$ cat config.mk
export PLATFORM = asap7
export DESIGN_NAME = spi_master_ctrl
export DESIGN_NICKNAME = d
export VERILOG_FILES = /design/src/rtl/spi_master_ctrl.sv
export SDC_FILE = /design/constraint.sdc
export NUM_CORES = 1
export LEC_CHECK = 0
export ABC_AREA = 1
export BUFFER_PORTS_ARGS = -buffer_cell BUFx2_ASAP7_75t_R
export CORE_MARGIN = 1
export CORE_UTILIZATION = 57
export CORNER = BC
export CTS_BUF_LIST = BUFx4_ASAP7_75t_R
export DETAILED_ROUTE_END_ITERATION = 16
export PLACE_DENSITY = 0.88
export SLEW_MARGIN = 20
export SYNTH_ARGS = -nofsm -noshare
export SYNTH_HDL_FRONTEND = slang
export SYNTH_SLANG_ARGS = --single-unit
$ cat constraint.sdc
# times in ps, capacitances in fF
create_clock -name clk -period 450 [get_ports clk]
set_clock_uncertainty 20 [all_clocks]
set_input_delay 22.5 -clock clk [delete_from_list [all_inputs] [get_ports clk]]
set_output_delay 22.5 -clock clk [all_outputs]
set_load 2 [all_outputs]
$ cat src/rtl/spi_master_ctrl.sv
// spi_master_ctrl: one-byte SPI transaction sequencer for the 8-bit SPI master.
// Ports: req_valid/ready/data in, rsp_valid/ready/data out, abort, busy,
//   spi_start/load/read/data_in to master, spi_data_out from master, xfer_count.
// Build option: define SPI_CTRL_STATS_EN to enable the xfer_count counter.
// Async active-low reset on rst; all outputs except req_ready are registered.
module spi_master_ctrl #(
  parameter int GAP_CYCLES = 1,
  parameter int CNT_W      = 16
) (
  input  logic             clk,
  input  logic             rst,
  input  logic             req_valid,
  output logic             req_ready,
  input  logic [7:0]       req_data,
  output logic             rsp_valid,
  input  logic             rsp_ready,
  output logic [7:0]       rsp_data,
  input  logic             abort,
  output logic             busy,
  output logic             spi_start,
  output logic             spi_load,
  output logic             spi_read,
  output logic [7:0]       spi_data_in,
  input  logic [7:0]       spi_data_out,
  output logic [CNT_W-1:0] xfer_count
);

  typedef enum logic [2:0] {
    S_IDLE,
    S_LOAD,
    S_SHIFT,
    S_LATCH,
    S_SAMPLE,
    S_RESP,
    S_GAP
  } state_t;

  localparam logic [3:0] GAP_LAST = 4'(GAP_CYCLES - 1);

  state_t     state;
  state_t     next_state;
  logic [2:0] shift_cnt;
  logic [3:0] gap_cnt;
  logic       ready_q;
  logic       accept;
  logic       rsp_hs;

  logic       nxt_start;
  logic       nxt_load;
  logic       nxt_read;
  logic       nxt_busy;
  logic       nxt_rsp_valid;
  logic       nxt_ready;

  // ready_q tracks IDLE one edge late, so ready rises one clock
  // after reset release; abort masks it without a register delay
  assign req_ready = ready_q & ~abort;
  assign accept    = (state == S_IDLE) & req_valid & req_ready;
  assign rsp_hs    = (state == S_RESP) & rsp_ready & ~abort;

  always_ff @(posedge clk or negedge rst) begin
    if (!rst) begin
      state <= S_IDLE;
    end else begin
      state <= next_state;
    end
  end

  always_comb begin
    next_state = state;
    if (abort && state != S_IDLE) begin
      next_state = S_IDLE;
    end else begin
      unique case (state)
        S_IDLE:   if (accept) next_state = S_LOAD;
        S_LOAD:   next_state = S_SHIFT;
        S_SHIFT:  if (shift_cnt == 3'd7) next_state = S_LATCH;
        S_LATCH:  next_state = S_SAMPLE;
        S_SAMPLE: next_state = S_RESP;
        S_RESP: begin
          if (rsp_ready) begin
            next_state = (GAP_CYCLES == 0) ? S_IDLE : S_GAP;
          end
        end
        S_GAP:    if (gap_cnt == GAP_LAST) next_state = S_IDLE;
        default:  next_state = S_IDLE;
      endcase
    end
  end

  // Decode from next_state so the registered outputs line up
  // with the state they describe.
  always_comb begin
    nxt_start     = 1'b0;
    nxt_load      = 1'b0;
    nxt_read      = 1'b0;
    nxt_busy      = (next_state != S_IDLE);
    nxt_rsp_valid = 1'b0;
    nxt_ready     = 1'b0;
    unique case (next_state)
      S_IDLE:   nxt_ready = 1'b1;
      S_LOAD: begin
        nxt_start = 1'b1;
        nxt_load  = 1'b1;
      end
      S_SHIFT:  nxt_start = 1'b1;
      S_LATCH, S_SAMPLE: begin
        nxt_start = 1'b1;
        nxt_read  = 1'b1;
      end
      S_RESP:   nxt_rsp_valid = 1'b1;
      S_GAP:    nxt_busy = 1'b1;
      default:  nxt_ready = 1'b0;
    endcase
  end

  always_ff @(posedge clk or negedge rst) begin
    if (!rst) begin
      spi_start <= 1'b0;
      spi_load  <= 1'b0;
      spi_read  <= 1'b0;
      busy      <= 1'b0;
      rsp_valid <= 1'b0;
      ready_q   <= 1'b0;
    end else begin
      spi_start <= nxt_start;
      spi_load  <= nxt_load;
      spi_read  <= nxt_read;
      busy      <= nxt_busy;
      rsp_valid <= nxt_rsp_valid;
      ready_q   <= nxt_ready;
    end
  end

  always_ff @(posedge clk or negedge rst) begin
    if (!rst) begin
      shift_cnt <= 3'd0;
      gap_cnt   <= 4'd0;
    end else begin
      if (state == S_SHIFT) begin
        shift_cnt <= shift_cnt + 3'd1;
      end else begin
        shift_cnt <= 3'd0;
      end
      if (state == S_GAP) begin
        gap_cnt <= gap_cnt + 4'd1;
      end else begin
        gap_cnt <= 4'd0;
      end
    end
  end

  always_ff @(posedge clk or negedge rst) begin
    if (!rst) begin
      spi_data_in <= 8'h00;
    end else if (accept) begin
      spi_data_in <= req_data;
    end else if (next_state == S_IDLE) begin
      spi_data_in <= 8'h00;
    end
  end

  // master output register is valid during SAMPLE (copied in LATCH)
  always_ff @(posedge clk or negedge rst) begin
    if (!rst) begin
      rsp_data <= 8'h00;
    end else if (state == S_SAMPLE && !abort) begin
      rsp_data <= spi_data_out;
    end
  end

`ifdef SPI_CTRL_STATS_EN
  always_ff @(posedge clk or negedge rst) begin
    if (!rst) begin
      xfer_count <= '0;
    end else if (rsp_hs) begin
      xfer_count <= xfer_count + {{(CNT_W-1){1'b0}}, 1'b1};
    end
  end
`else
  assign xfer_count = '0;
  logic unused_hs;
  assign unused_hs = rsp_hs;
`endif

endmodule

; ---- Word-level counts from Yosys, hierarchy flattened
; Cells that the tools add are included.
[op_classes]
addsub = 2
mul = 0
n_div = 0
n_lt_le_gt_ge = 0
eq_ne = 13
shift = 0
n_mux = 16
n_bitwise = 4
reduce_logical = 11
[op_table]
columns = operator, count
row1 = 3-bit == test (second input constant), 7
row2 = 3-bit case mux with 7 select lines, 1
row3 = 3-bit two-way mux, 6
row4 = 8-bit two-way mux, 2
row5 = 3-bit by 2-bit == test with 1-bit output (second input constant), 4
row6 = 3-bit by 1-bit == test with 1-bit output (second input constant), 2
row7 = 3-bit zero test, 2
row8 = 1-bit two-way mux, 6
row9 = 3-bit nonzero test, 2
row10 = 4-bit by 1-bit adder with 4-bit output (second input constant), 1
row11 = 4-bit zero test, 1
row12 = 4-bit two-way mux, 1
row13 = 4-bit OR reduction, 1
row14 = 3-bit by 1-bit adder with 3-bit output (second input constant), 1
row15 = 1-bit AND, 3
row16 = 1-bit logical AND, 2
row17 = 2-bit nonzero test, 1
row18 = 2-bit OR reduction, 1
row19 = 1-bit zero test, 1
row20 = 1-bit NOT, 1
[word_totals]
ff_bits = 32
latchBits = 0
ram_bits = 0
romBits = 0
out_inout_bits = 38
wordCells = 57
memories = 0

; ---- Depth between registers and ports, before layout
; Gate-level depths: netlist of the first run.
[logic_depth]
ltp_word = 9
depth_mapped = 9
ltp_nobuf = 9

; ---- Worst setup path after synthesis of the first run
; No wires, ideal clock.
[synth_path]
path_kind = register -> register
startpoint = register state[0]
endpoint = register spi_data_in[0]
setup_time_ps = 7.1
t_arrival_ps = 187.6
required_ps = 422.9
setup_slack_ps = 235.3
path_stages_with_launch = 9
path_cell_list = DFFASRHQNx1 INVx4 NOR2x2 NAND2x2 INVx4 AOI22x1 AOI21x1 OAI21x1 OAI21x1
[synth_between]
elab_chain_cells = 8
word_cells_on_any_way = 20
classes_between = eq/ne: 6 / mux: 7 / bitwise: 2 / reduce/logical: 5
[synth_lines]
columns = element, line
row1 = from (decl), 40  ; state_t state;
row2 = from (signal assigned), 65  ; state <= next_state;
row3 = 3-bit zero test, "58, 74"
row4 = 1-bit AND (2 in series), 58  ; assign accept = (state == S_IDLE) & req_valid & req_ready;
row5 = 3-bit two-way mux, 75  ; S_IDLE: if (accept) next_state = S_LOAD;
row6 = 3-bit case mux with 7 select lines, 74  ; unique case (state)
row7 = 3-bit two-way mux, 71  ; if (abort && state != S_IDLE) begin
row8 = 3-bit zero test, 158  ; end else if (next_state == S_IDLE) begin
row9 = 2-bit nonzero test (no line), n/a
row10 = to (signal assigned), 157  ; spi_data_in <= req_data;
row11 = to (decl), 23  ; output logic [7:0] spi_data_in,
; Parallel ways exist; a longest one is shown, timed or not.
; A chain may end at the register's enable or synchronous reset.

; ---- Worst setup path after layout of the first run
[layout_path]
startpoint = register state[2]
endpoint = register spi_data_in[4]
; The elaborated chain is that of the path after synthesis.

==> load_flow_metrics.sql, run 1 <==
INSERT INTO impl_metrics (metric_group, metric, value, unit) VALUES
('floorplan', 'die_h', '8.41', 'µm'),
('route', 'drt-initial-drc-count', '20', ''),
('clock_tree', 'htree_num_levels', '2', ''),
('setup_path', 'setup.worst_path.class', 'reg2reg', ''),
('setup_path', 'critical_path.max_fanout', '11', ''),
('floorplan', 'ioPinCount', '59', ''),
('setup_path', 'startpoint_type', 'register', ''),
('clock_tree', 'cts.sink_count', '32', ''),
('clock_tree', 'post_cts_setup_buffer_count', '0', ''),
('layout', 'num_antenna_cells', '0', ''),
('setup_path', 'timing.critical_path.slowest_cell_delay', '66', 'ps'),
('run_status', 'run_status', 'finished, final reports clean', ''),
('min_path', 'hold_path.startpoint', 'rsp_ready', ''),
('power', 'p_total', '0.000489', 'W'),
('floorplan', 'die-area', '70.7', 'µm²'),
('setup_path', 'critical_path.slowest_cell', 'DFFASRHQNx1', ''),
('clock_tree', 'cts_root_buf', 'BUFx4', ''),
('floorplan', 'starting_density_of_the_core', '59.2', '%'),
('sta', 'worst-slew-pin-transition', '114', 'ps'),
('power', 'vdd_ir_drop_max', '4.36', 'mV'),
('setup_path', 'r2r_slack', '187', 'ps'),
('layout', 'layout.filler_cells', '174', ''),
('clock_tree', 'clock_tree_from_tritoncts', 'built', ''),
('sta', 'setup-tns-final', '0', 'ps'),
('sta', 'unrepaired_setup_endpoints_after_global_routing', 'no', ''),
('placement', 'port-buffer-count', '42', ''),
('grt', 'grt_start_max_net_pins', '33', ''),
('synthesis', 'netlist-cell-type-count', '24', ''),
('route', 'average_routed_wire_per_standard_cell', '1.48', 'µm'),
('min_path', 'hold-path-endpoint', 'rsp_valid', ''),
('placement', 'hpwl', '294', 'µm'),
('layout', 'syn2layout_area_growth', '40.8', '%'),
('setup_path', 'worst_path_most_repeated_cell', 'OAI21x1', ''),
('synthesis', 'postSynthRegisterBits', '32', ''),
('min_path', 'hold_path_class', 'in2reg', ''),
('sta', 'final_period_minus_worst_setup_slack', '263', 'ps'),
('route', 'vias_post_dr', '1779', ''),
('setup_path', 'crit_chain', 'NAND3x1, NOR2x1, NOR3x1, AOI21x1, OAI21x1, OAI21x1', ''),
('setup_path', 'crit_end_element', 'register', ''),
('setup_path', 'worst_r2r_startpoint', 'state[2]', ''),
('route', 'drc', '0', ''),
('sta', 'timing.final.max_slew_violations', '0', ''),
('sta', 'slew_headroom', '64.4', '%'),
('synthesis', 'netlist_instances', '164', ''),
('grt', 'grt_first_pass_wirelength', '792', 'µm'),
('layout', 'layout-drive-gt1-share', '42.9', '%'),
('setup_path', 'reg2reg_to', 'spi_data_in[4]', ''),
('route', 'firstDrtPassIters', '2', ''),
('setup_path', 'crit_arrival', '271', 'ps'),
('clock_tree', 'worst_skew_pair.late_latency', '41', 'ps'),
('clock_tree', 'cts_max_path_buffers', '2', ''),
('sta', 'report.final.setup_viol', '0', ''),
('sta', 'timing.final.crit_share', '58.5', '%'),
('route', 'ant_nets', '0', ''),
('clock_tree', 'count_of_cells_resized_by_post_cts_repair', '0', ''),
('route', 'detail_route.vias_per_cell', '5.23', ''),
('floorplan', 'rows', '23', ''),
('sta', 'hold_violations', '0', ''),
('sta', 'max_freq', '3800', 'MHz'),
('synthesis', 'total_of_warnings_raised_by_yosys', '1', ''),
('grt', 'grt_overflow_total', '0', ''),
('clock_tree', 'cts_inserted_buffers', '5', ''),
('grt', 'grt_use_total', '9.43', '%'),
('setup_path', 'worst_endpoint_required_time', '458', 'ps'),
('synthesis', 'post_synth_instance_area', '23.4', 'µm²'),
('floorplan', 'core', '39.6', 'µm²'),
('job', 'cap_violations', '0', ''),
('setup_path', 'r2r.worst_path.cells', '6', ''),
('synthesis', 'post_synth.cell_area_avg', '0.143', 'µm²'),
('power', 'power_leakage', '15.4', 'nW'),
('placement', 'routabilityCongestion', '0.502', ''),
('power', 'power_density_cells', '14800', 'nW/µm²'),
('min_path', 'worst_hold_path.num_cells', '4', ''),
('synthesis', 'seq_total_area_yosys', '51.8', '%'),
('floorplan', 'x_dimension_of_the_die', '8.41', 'µm'),
('layout', 'finish.net_count', '314', ''),
('route', 'routed_wl', '503', 'µm'),
('clock_tree', 'cts.clk_slew.worst_paths', '15', 'ps'),
('layout', 'final_core_utilization', '83.3', '%'),
('grt', 'vias_in_the_first_global_route', '1709', '');
-- critical path, delay by kind of cell, from the launching register on --
| family | cells | cell delay, ps |
|---|---|---|
| AND/OR/NAND/NOR | 3 | 90 |
| AO/OA/AOI/OAI | 3 | 70 |
| flip-flops | 1 | 66 |
-- state kept, by name, indices dropped and copies added, names as in the netlist, 3 cells and up --
name / count
state: 3
rsp_data: 8
gap_cnt: 4
shift_cnt: 3
spi_data_in: 8
-- layout by cell type (no fill, tap or decap), types with 4 or more instances in the layout --
cell / count
TIELOx1: 16
BUFx2: 96
NAND2x1: 21
INVx1: 29
AND2x2: 4
TIEHIx1: 32
DFFASRHQNx1: 32
AND3x1: 6
OA21x2: 9
OAI21x1: 9
BUFx4: 6
NOR2x1: 11
-- worst max-delay path by stage --
stage / startpoint / to / slack [ps] / depth (start not counted)
after floorplan: state[0] / spi_data_in[0] / 235 / 8
after global placement: state[2] / spi_data_in[1] / 198 / 6
final: state[2] / spi_data_in[4] / 187 / 6
after global routing: state[2] / spi_data_in[3] / 178 / 6
after CTS: state[2] / spi_data_in[4] / 194 / 6
after detailed placement: state[2] / spi_data_in[4] / 197 / 6
-- power by group --
part	internal [W]	switching [W]	leakage (nW)
clock	0.0000336	0.0000378	0.538
sequential	0.000140	0.0000331	3.49
combinational	0.000112	0.000134	11.4
-- synth_stat cells (all sizes together) --
master,n,area (µm²)
OAI21,9,1.05
TIEHI,1,0.0437
AND3,6,0.525
AND2,4,0.350
AOI21,3,0.350
AOI22,1,0.146
OR4,1,0.102
NOR2,12,1.11
TIELO,1,0.0437
AOI211,1,0.175
AO21,2,0.175
XOR2,3,0.481
NOR3,2,0.321
NAND3,2,0.321
DFFASRHQN,32,12.1
INV,32,1.50
BUF,20,1.55
NAND2,23,2.13
OA21,9,0.919
-- logic make-up (layout without fill, tap and decap cells) --
family / Yosys count / count (layout) / synth area share (%)
AO/OA/AOI/OAI: 25 / 25 / 12.0
XOR/XNOR: 3 / 3 / 2.05
buffers and inverters: 52 / 136 / 13.0
flip-flops: 32 / 32 / 51.8
other: 2 / 48 / 0.374
AND/OR/NAND/NOR: 50 / 50 / 20.7
-- metrics by stage --
step	setup slack (ps)	instances	hold WS, ps	area [µm²]
2_1_floorplan	235	210	-14.4	25.4
3_3_place_gp	198	278	18.0	28.3
3_5_place_dp	197	278	18.2	28.3
4_1_cts	194	338	0.0531	32.8
5_1_grt	178	340	2.79	33.0
6_report	187	340	1.90	33.0
-- metal layers --
layer	vias up	global-route usage, %	wire length [µm]
M1	686	-	-
M2	932	15.9	142
M3	122	20.2	265
M4	39	3.90	51
M5	0	6.49	44
M6	0	0	0
M7	-	0	0
-- area by class of cell --
type / instances / area, µm² / share of cell area [%]
multi-input combinational: 78 / 8.15 / 24.7
tap: 46 / 1.34 / 4.07
tie: 48 / 2.10 / 6.37
inverter: 32 / 1.50 / 4.56
clock buffer: 6 / 0.612 / 1.86
clock inverter: 2 / 0.131 / 0.398
timing repair buffer: 96 / 7.00 / 21.2
sequential: 32 / 12.1 / 36.8
-- what timing repair did --
| action | CTS | global route |
|---|---|---|
| hold buffers | 52 | 2 |
| hold endpoints to repair | 52 | 3 |
| setup endpoints to repair | 0 | 0 |
Power figures use the tool's default switching activity.
==> inputs of run 2 (changes only) <==
--- a/config.mk
+++ b/config.mk
@@ -8,11 +8,11 @@
 export ABC_AREA = 1
 export BUFFER_PORTS_ARGS = -buffer_cell BUFx2_ASAP7_75t_R
 export CORE_MARGIN = 1
-export CORE_UTILIZATION = 57
+export CORE_UTILIZATION = 53
 export CORNER = BC
 export CTS_BUF_LIST = BUFx4_ASAP7_75t_R
 export DETAILED_ROUTE_END_ITERATION = 16
-export PLACE_DENSITY = 0.88
+export PLACE_DENSITY = 0.83
 export SLEW_MARGIN = 20
 export SYNTH_ARGS = -nofsm -noshare
 export SYNTH_HDL_FRONTEND = slang
==> constraint.sdc (replaced) <==
# times in ps, capacitances in fF
create_clock -name clk -period 270 [get_ports clk]
set_clock_uncertainty 20 [all_clocks]
set_input_delay 13.5 -clock clk [delete_from_list [all_inputs] [get_ports clk]]
set_output_delay 13.5 -clock clk [all_outputs]
set_load 2 [all_outputs]
==> load_flow_metrics.sql, run 2 (same netlist as run 1, synthesis figures left out) <==
INSERT INTO impl_metrics (metric_group, metric, value, unit) VALUES
('placement', 'place_worst_setup_slack', '40.4', 'ps'),
('floorplan', 'x_dimension_of_the_die', '8.65', 'µm'),
('sta', 'max_freq', '3990', 'MHz'),
('layout', 'final_cell_mix', 'BUFx2 (106), DFFASRHQNx1 (32), TIEHIx1 (32)', ''),
('sta', 'timing.final.max_slew_violations', '0', ''),
('grt', 'groute.layer.m3.usage', '20.8', '%'),
('grt', 'global_route.peak_usage_layer', 'M3', ''),
('setup_path', 'critical_path.max_fanout', '8', ''),
('power', 'power_leakage', '16.2', 'nW'),
('layout', 'syn2layout_area_growth', '44.5', '%'),
('sta', 'unrepaired_setup_endpoints_after_global_routing', 'no', ''),
('sta', 'final_period_minus_worst_setup_slack', '251', 'ps'),
('power', 'vdd_ir_drop_max', '6.11', 'mV'),
('clock_tree', 'cts_root_buf', 'BUFx4', ''),
('sta', 'slew_headroom', '66.8', '%'),
('setup_path', 'worst_endpoint_required_time', '288', 'ps'),
('grt', 'grt_start_max_net_pins', '33', ''),
('min_path', 'hold_path_class', 'in2async', ''),
('setup_path', 'wp_buf_inv', '3', ''),
('setup_path', 'critical_path.slowest_cell', 'DFFASRHQNx1', ''),
('setup_path', 'r2r_slack', '19', 'ps'),
('power', 'switching_power_total', '0.000355', 'W'),
('clock_tree', 'htree_num_levels', '2', ''),
('sta', 'setup-tns-final', '0', 'ps'),
('floorplan', 'starting_density_of_the_core', '54.8', '%'),
('layout', 'post-route-cell-area', '33.8', 'µm²'),
('setup_path', 'crit_end_element', 'register', ''),
('power', 'p_comb_share', '51.9', '%'),
('clock_tree', 'post_cts_setup_buffer_count', '0', ''),
('layout', 'finish.net_count', '325', ''),
('setup_path', 'startpoint_type', 'register', ''),
('floorplan', 'ioPinCount', '59', ''),
('job', 'cap_violations', '0', ''),
('grt', 'vias_in_the_first_global_route', '1857', ''),
('clock_tree', 'clock_tree_from_tritoncts', 'built', ''),
('grt', 'globalRoutem2Util', '15.5', '%'),
('floorplan', 'die-area', '74.8', 'µm²'),
('route', 'routed_wl', '517', 'µm'),
('layout', 'top_regs', 'rsp_data x8, spi_data_in x8, gap_cnt x4', ''),
('power', 'internal-power', '0.000482', 'W'),
('grt', 'globalRoutem4Util', '3.70', '%'),
('floorplan', 'die_h', '8.65', 'µm'),
('setup_path', 'timing.critical_path.slowest_cell_delay', '62', 'ps'),
('clock_tree', 'cts_max_path_buffers', '2', ''),
('power', 'power.switching_fraction', '42.4', '%'),
('layout', 'layout-drive-gt1-share', '44.9', '%'),
('floorplan', 'core', '42.7', 'µm²'),
('run_status', 'run_status', 'finished, final reports clean', ''),
('power', 'power_density_cells', '24700', 'nW/µm²'),
('sta', 'hold_violations', '0', ''),
('setup_path', 'r2r.worst_path.cells', '9', ''),
('placement', 'place_inst', '281', ''),
('clock_tree', 'hold_fix_buffer_count_after_cts', '64', ''),
('grt', 'grt_use_total', '9.14', '%'),
('clock_tree', 'worst_skew_pair.late_latency', '41', 'ps'),
('grt', 'grt_first_pass_wirelength', '856', 'µm'),
('power', 'p_total', '0.000837', 'W'),
('sta', 'finalWorstSetupSlack', '19.2', 'ps'),
('route', 'drc', '0', ''),
('placement', 'hpwl', '300', 'µm'),
('clock_tree', 'cts.sink_count', '32', ''),
('placement', 'routabilityCongestion', '0.505', ''),
('placement', 'port-buffer-count', '42', ''),
('floorplan', 'rows', '24', ''),
('layout', 'layout.cells.most_common', 'BUFx2', ''),
('layout', 'post_layout_instance_count_excluding_filler_cells', '353', ''),
('power', 'clock_power_share', '13.8', '%'),
('sta', 'worst-slew-pin-transition', '106', 'ps'),
('setup_path', 'worst_r2r_startpoint', 'state[0]', ''),
('setup_path', 'setup.worst_path.class', 'reg2reg', ''),
('layout', 'layout.filler_cells', '182', ''),
('route', 'vias_post_dr', '1816', ''),
('setup_path', 'crit_chain', 'INVx4, NOR2x2, NAND2x2, INVx4, AOI22x1, AOI21x1, OAI21x1, OAI21x1, BUFx2', ''),
('placement', 'placedInstanceArea', '28.4', 'µm²'),
('grt', 'grt_overflow_total', '0', ''),
('route', 'detail_route.vias_per_cell', '5.14', ''),
('route', 'ant_nets', '0', ''),
('layout', 'num_antenna_cells', '0', ''),
('clock_tree', 'cts.clk_slew.worst_paths', '17', 'ps'),
('route', 'firstDrtPassIters', '4', ''),
('sta', 'report.final.setup_viol', '0', ''),
('setup_path', 'crit_arrival', '269', 'ps'),
('clock_tree', 'count_of_cells_resized_by_post_cts_repair', '0', ''),
('setup_path', 'reg2reg_to', 'spi_data_in[6]', ''),
('sta', 'timing.final.crit_share', '92.9', '%'),
('route', 'drt-initial-drc-count', '18', ''),
('setup_path', 'critPathTopFamily', 'compound AO/OA/AOI/OAI gates', ''),
('power', 'p_seq_share', '34.3', '%'),
('route', 'average_routed_wire_per_standard_cell', '1.46', 'µm'),
('clock_tree', 'cts_inserted_buffers', '5', '');
run 2: cell count changes in the layout (fill, tap and decap cells not counted), sizes merged:
cell | previous run | this run
BUF | 102 | 112
INV | 34 | 35
run 2: power groups by stage:
stage          registers (W)  logic (W)  clock network (W)
2_1_floorplan       0.000279   0.000294                  0
3_3_place_gp        0.000288   0.000355                  0
3_5_place_dp        0.000290   0.000357                  0
4_1_cts             0.000286   0.000422           0.000115
5_1_grt             0.000291   0.000450           0.000122
6_report            0.000287   0.000434           0.000115
run 2: worst max path at each step:
| stage | slack, ps | startpoint | depth (start not counted) | to |
|---|---|---|---|---|
| 6_report | 19 | state[0] | 9 | spi_data_in[6] |
| 4_1_cts | 26 | state[0] | 9 | spi_data_in[2] |
| 3_3_place_gp | 43 | state[0] | 8 | spi_data_in[1] |
| 2_1_floorplan | 55 | state[0] | 8 | spi_data_in[0] |
| 3_5_place_dp | 40 | state[0] | 8 | spi_data_in[7] |
| 5_1_grt | 11 | state[0] | 9 | spi_data_in[6] |
run 2: per-layer routing:
metal	vias to the layer above	wire length [µm]
M3	109	294
M7	-	0
M1	708	-
M5	0	31
M4	40	42
M6	0	0
M2	959	149
run 2: cell type report:
type                    count  area, µm²  area share (%)
flip-flops and latches     32       12.1            35.9
multi-input cells          78       8.15            24.1
repair buffers            107       7.81            23.1
tie cells                  48       2.10            6.21
inverters                  32       1.50            4.44
well taps                  48       1.40            4.14
clock buffers               5      0.510            1.51
clock inverters             3      0.219           0.647
run 2: metrics by stage:
stage	util, %	hold WS [ps]
6_report	79.2	0.653
5_1_grt	79.2	1.33
4_1_cts	79.2	0.138
3_5_place_dp	66.6	9.22
3_3_place_gp	66.6	8.89
2_1_floorplan	-	-23.4
run 2: tightest hold or removal path: cells and delay by family:
kind	cells	cell delay (ps)
buffers and inverters	4	77
==> inputs of run 3 (changes only) <==
--- a/config.mk
+++ b/config.mk
@@ -13,6 +13,7 @@
 export CTS_BUF_LIST = BUFx4_ASAP7_75t_R
 export DETAILED_ROUTE_END_ITERATION = 16
 export PLACE_DENSITY = 0.83
+export SETUP_SLACK_MARGIN = 30.0
 export SLEW_MARGIN = 20
 export SYNTH_ARGS = -nofsm -noshare
 export SYNTH_HDL_FRONTEND = slang
==> load_flow_metrics.sql, run 3 (same netlist as run 1, synthesis figures left out) <==
INSERT INTO impl_metrics (metric_group, metric, value, unit) VALUES
('placement', 'port-buffer-count', '42', ''),
('clock_tree', 'worst_skew_pair.late_latency', '41', 'ps'),
('floorplan', 'rows', '24', ''),
('power', 'power_density_cells', '24700', 'nW/µm²'),
('route', 'drt-initial-drc-count', '24', ''),
('clock_tree', 'cts.clk_slew.worst_paths', '17', 'ps'),
('sta', 'unrepaired_setup_endpoints_after_global_routing', 'no', ''),
('layout', 'num_antenna_cells', '0', ''),
('layout', 'finish.net_count', '326', ''),
('floorplan', 'ioPinCount', '59', ''),
('floorplan', 'core', '42.7', 'µm²'),
('floorplan', 'starting_density_of_the_core', '54.8', '%'),
('grt', 'grt_start_max_net_pins', '33', ''),
('placement', 'place_worst_setup_slack', '40.4', 'ps'),
('layout', 'final_cell_mix', 'BUFx2 (106), DFFASRHQNx1 (32), TIEHIx1 (32)', ''),
('sta', 'timing.final.max_slew_violations', '0', ''),
('sta', 'slew_headroom', '68.5', '%'),
('route', 'vias_post_dr', '1810', ''),
('sta', 'hold_violations', '0', ''),
('floorplan', 'die_h', '8.65', 'µm'),
('floorplan', 'die-area', '74.8', 'µm²'),
('layout', 'layout.cells.most_common', 'BUFx2', ''),
('sta', 'report.final.setup_viol', '0', ''),
('grt', 'grt_use_total', '8.97', '%'),
('layout', 'multi_input_area', '8.16', 'µm²'),
('sta', 'max_freq', '4330', 'MHz'),
('setup_path', 'crit_arrival', '238', 'ps'),
('grt', 'grt_first_pass_wirelength', '837', 'µm'),
('route', 'average_routed_wire_per_standard_cell', '1.42', 'µm'),
('floorplan', 'x_dimension_of_the_die', '8.65', 'µm'),
('placement', 'hpwl', '300', 'µm'),
('sta', 'final_period_minus_worst_setup_slack', '231', 'ps'),
('job', 'cap_violations', '0', ''),
('sta', 'finalWorstSetupSlack', '39.0', 'ps'),
('clock_tree', 'cts.sink_count', '32', ''),
('route', 'wl_m2', '151', 'µm'),
('min_path', 'hold_path_class', 'in2async', ''),
('grt', 'grt_overflow_total', '0', ''),
('route', 'm3RoutedLength', '275', 'µm'),
('setup_path', 'worst_endpoint_required_time', '277', 'ps'),
('route', 'firstDrtPassIters', '4', ''),
('clock_tree', 'cts_max_path_buffers', '2', ''),
('clock_tree', 'cts_inserted_buffers', '5', ''),
('route', 'routed_wl', '503', 'µm'),
('run_status', 'run_status', 'finished, final reports clean', ''),
('sta', 'setup-tns-final', '0', 'ps'),
('placement', 'routabilityCongestion', '0.505', ''),
('setup_path', 'crit_end_element', 'register', ''),
('clock_tree', 'htree_num_levels', '2', ''),
('route', 'ant_nets', '0', ''),
('grt', 'vias_in_the_first_global_route', '1887', ''),
('clock_tree', 'clock_tree_from_tritoncts', 'built', ''),
('layout', 'top_regs', 'rsp_data x8, spi_data_in x8, gap_cnt x4', ''),
('sta', 'timing.final.crit_share', '85.5', '%'),
('power', 'power_leakage', '16.2', 'nW'),
('sta', 'worst-slew-pin-transition', '101', 'ps'),
('layout', 'layout.filler_cells', '167', ''),
('layout', 'syn2layout_area_growth', '45.1', '%'),
('power', 'vdd_ir_drop_max', '6.66', 'mV'),
('route', 'drc', '0', ''),
('route', 'detail_route.vias_per_cell', '5.11', ''),
('setup_path', 'startpoint_type', 'register', ''),
('route', 'm4RoutedLength', '43', 'µm'),
('setup_path', 'setup.worst_path.class', 'reg2reg', ''),
('layout', 'layout-drive-gt1-share', '45.4', '%'),
('setup_path', 'critical_path.max_fanout', '16', ''),
('clock_tree', 'cts_root_buf', 'BUFx4', ''),
('layout', 'seq_area', '12.1', 'µm²');
==> run 3: cell count changes in the layout (fill, tap and decap cells not counted) <==
cell	delta
OR4x1	-1
BUFx6f	+1
OR4x2	+1
==> run 3: worst max-delay path: stages, from the launching register on <==
cell and delay (ps):
DFFASRHQNx1 61, INVx1 24, OR4x2 57, NAND2x1 19
OA21x2 19, BUFx2 13
==> run 3: final timing paths <==
check	start	end	slack (ps)	depth (start not counted)
setup / recovery	state[1]	rsp_data[5]	39	5
hold / removal	rst	spi_data_in[0]	0.1	4
setup reg to reg	state[1]	rsp_data[5]	39	5
hold reg to reg	spi_data_in[6]	spi_data_in[6]	19	1
max in group asynchronous	rst	gap_cnt[2]	206	4
min in group clk	req_data[5]	spi_data_in[5]	2	6
==> run 3: repair_timing <==
action | in CTS | in global routing
hold buffers | 64 | 0
endpoints found under the setup margin | 0 | 12
gates resized for setup | 0 | 1
setup buffers | 0 | 1
endpoints found under the hold margin | 55 | 0
==> run 3: cell type report <==
class | count | share of cell area (%)
sequential | 32 | 35.7
tap | 48 | 4.12
multi-input combinational | 78 | 24.0
inverter | 32 | 4.42
tie | 48 | 6.18
clock inverter | 3 | 0.644
timing repair buffer | 108 | 23.4
clock buffer | 5 | 1.50
==> run 3: layer usage <==
layer | share of wire [%] | up-vias | GRT usage (%)
M4 | 8.5 | 35 | 3.59
M3 | 55 | 116 | 19.5
M5 | 6.4 | 0 | 5.13
M2 | 30 | 949 | 15.6
M7 | 0 | - | 0
M1 | - | 710 | -
M6 | 0 | 0 | 0
==> run 3: report_power, final <==
group          total, W  internal, W  switching [W]
registers      0.000287     0.000232      0.0000551
logic          0.000438     0.000207       0.000231
clock network  0.000115    0.0000497      0.0000654
total          0.000840     0.000489       0.000351
==> run 3: per-stage QoR <==
stage | std cells | hold WS, ps | cell area, µm² | total power, W | util (%)
detailed placement | 281 | 9.22 | 28.4 | 0.000647 | 66.6
finish | 354 | 0.143 | 34.0 | 0.000840 | 79.6
CTS | 353 | 0.138 | 33.8 | 0.000810 | 79.2
global route | 354 | 1.24 | 34.0 | 0.000868 | 79.6
global placement | 281 | 8.89 | 28.4 | 0.000643 | 66.6
floorplan | 210 | -23.4 | 25.4 | 0.000573 | -
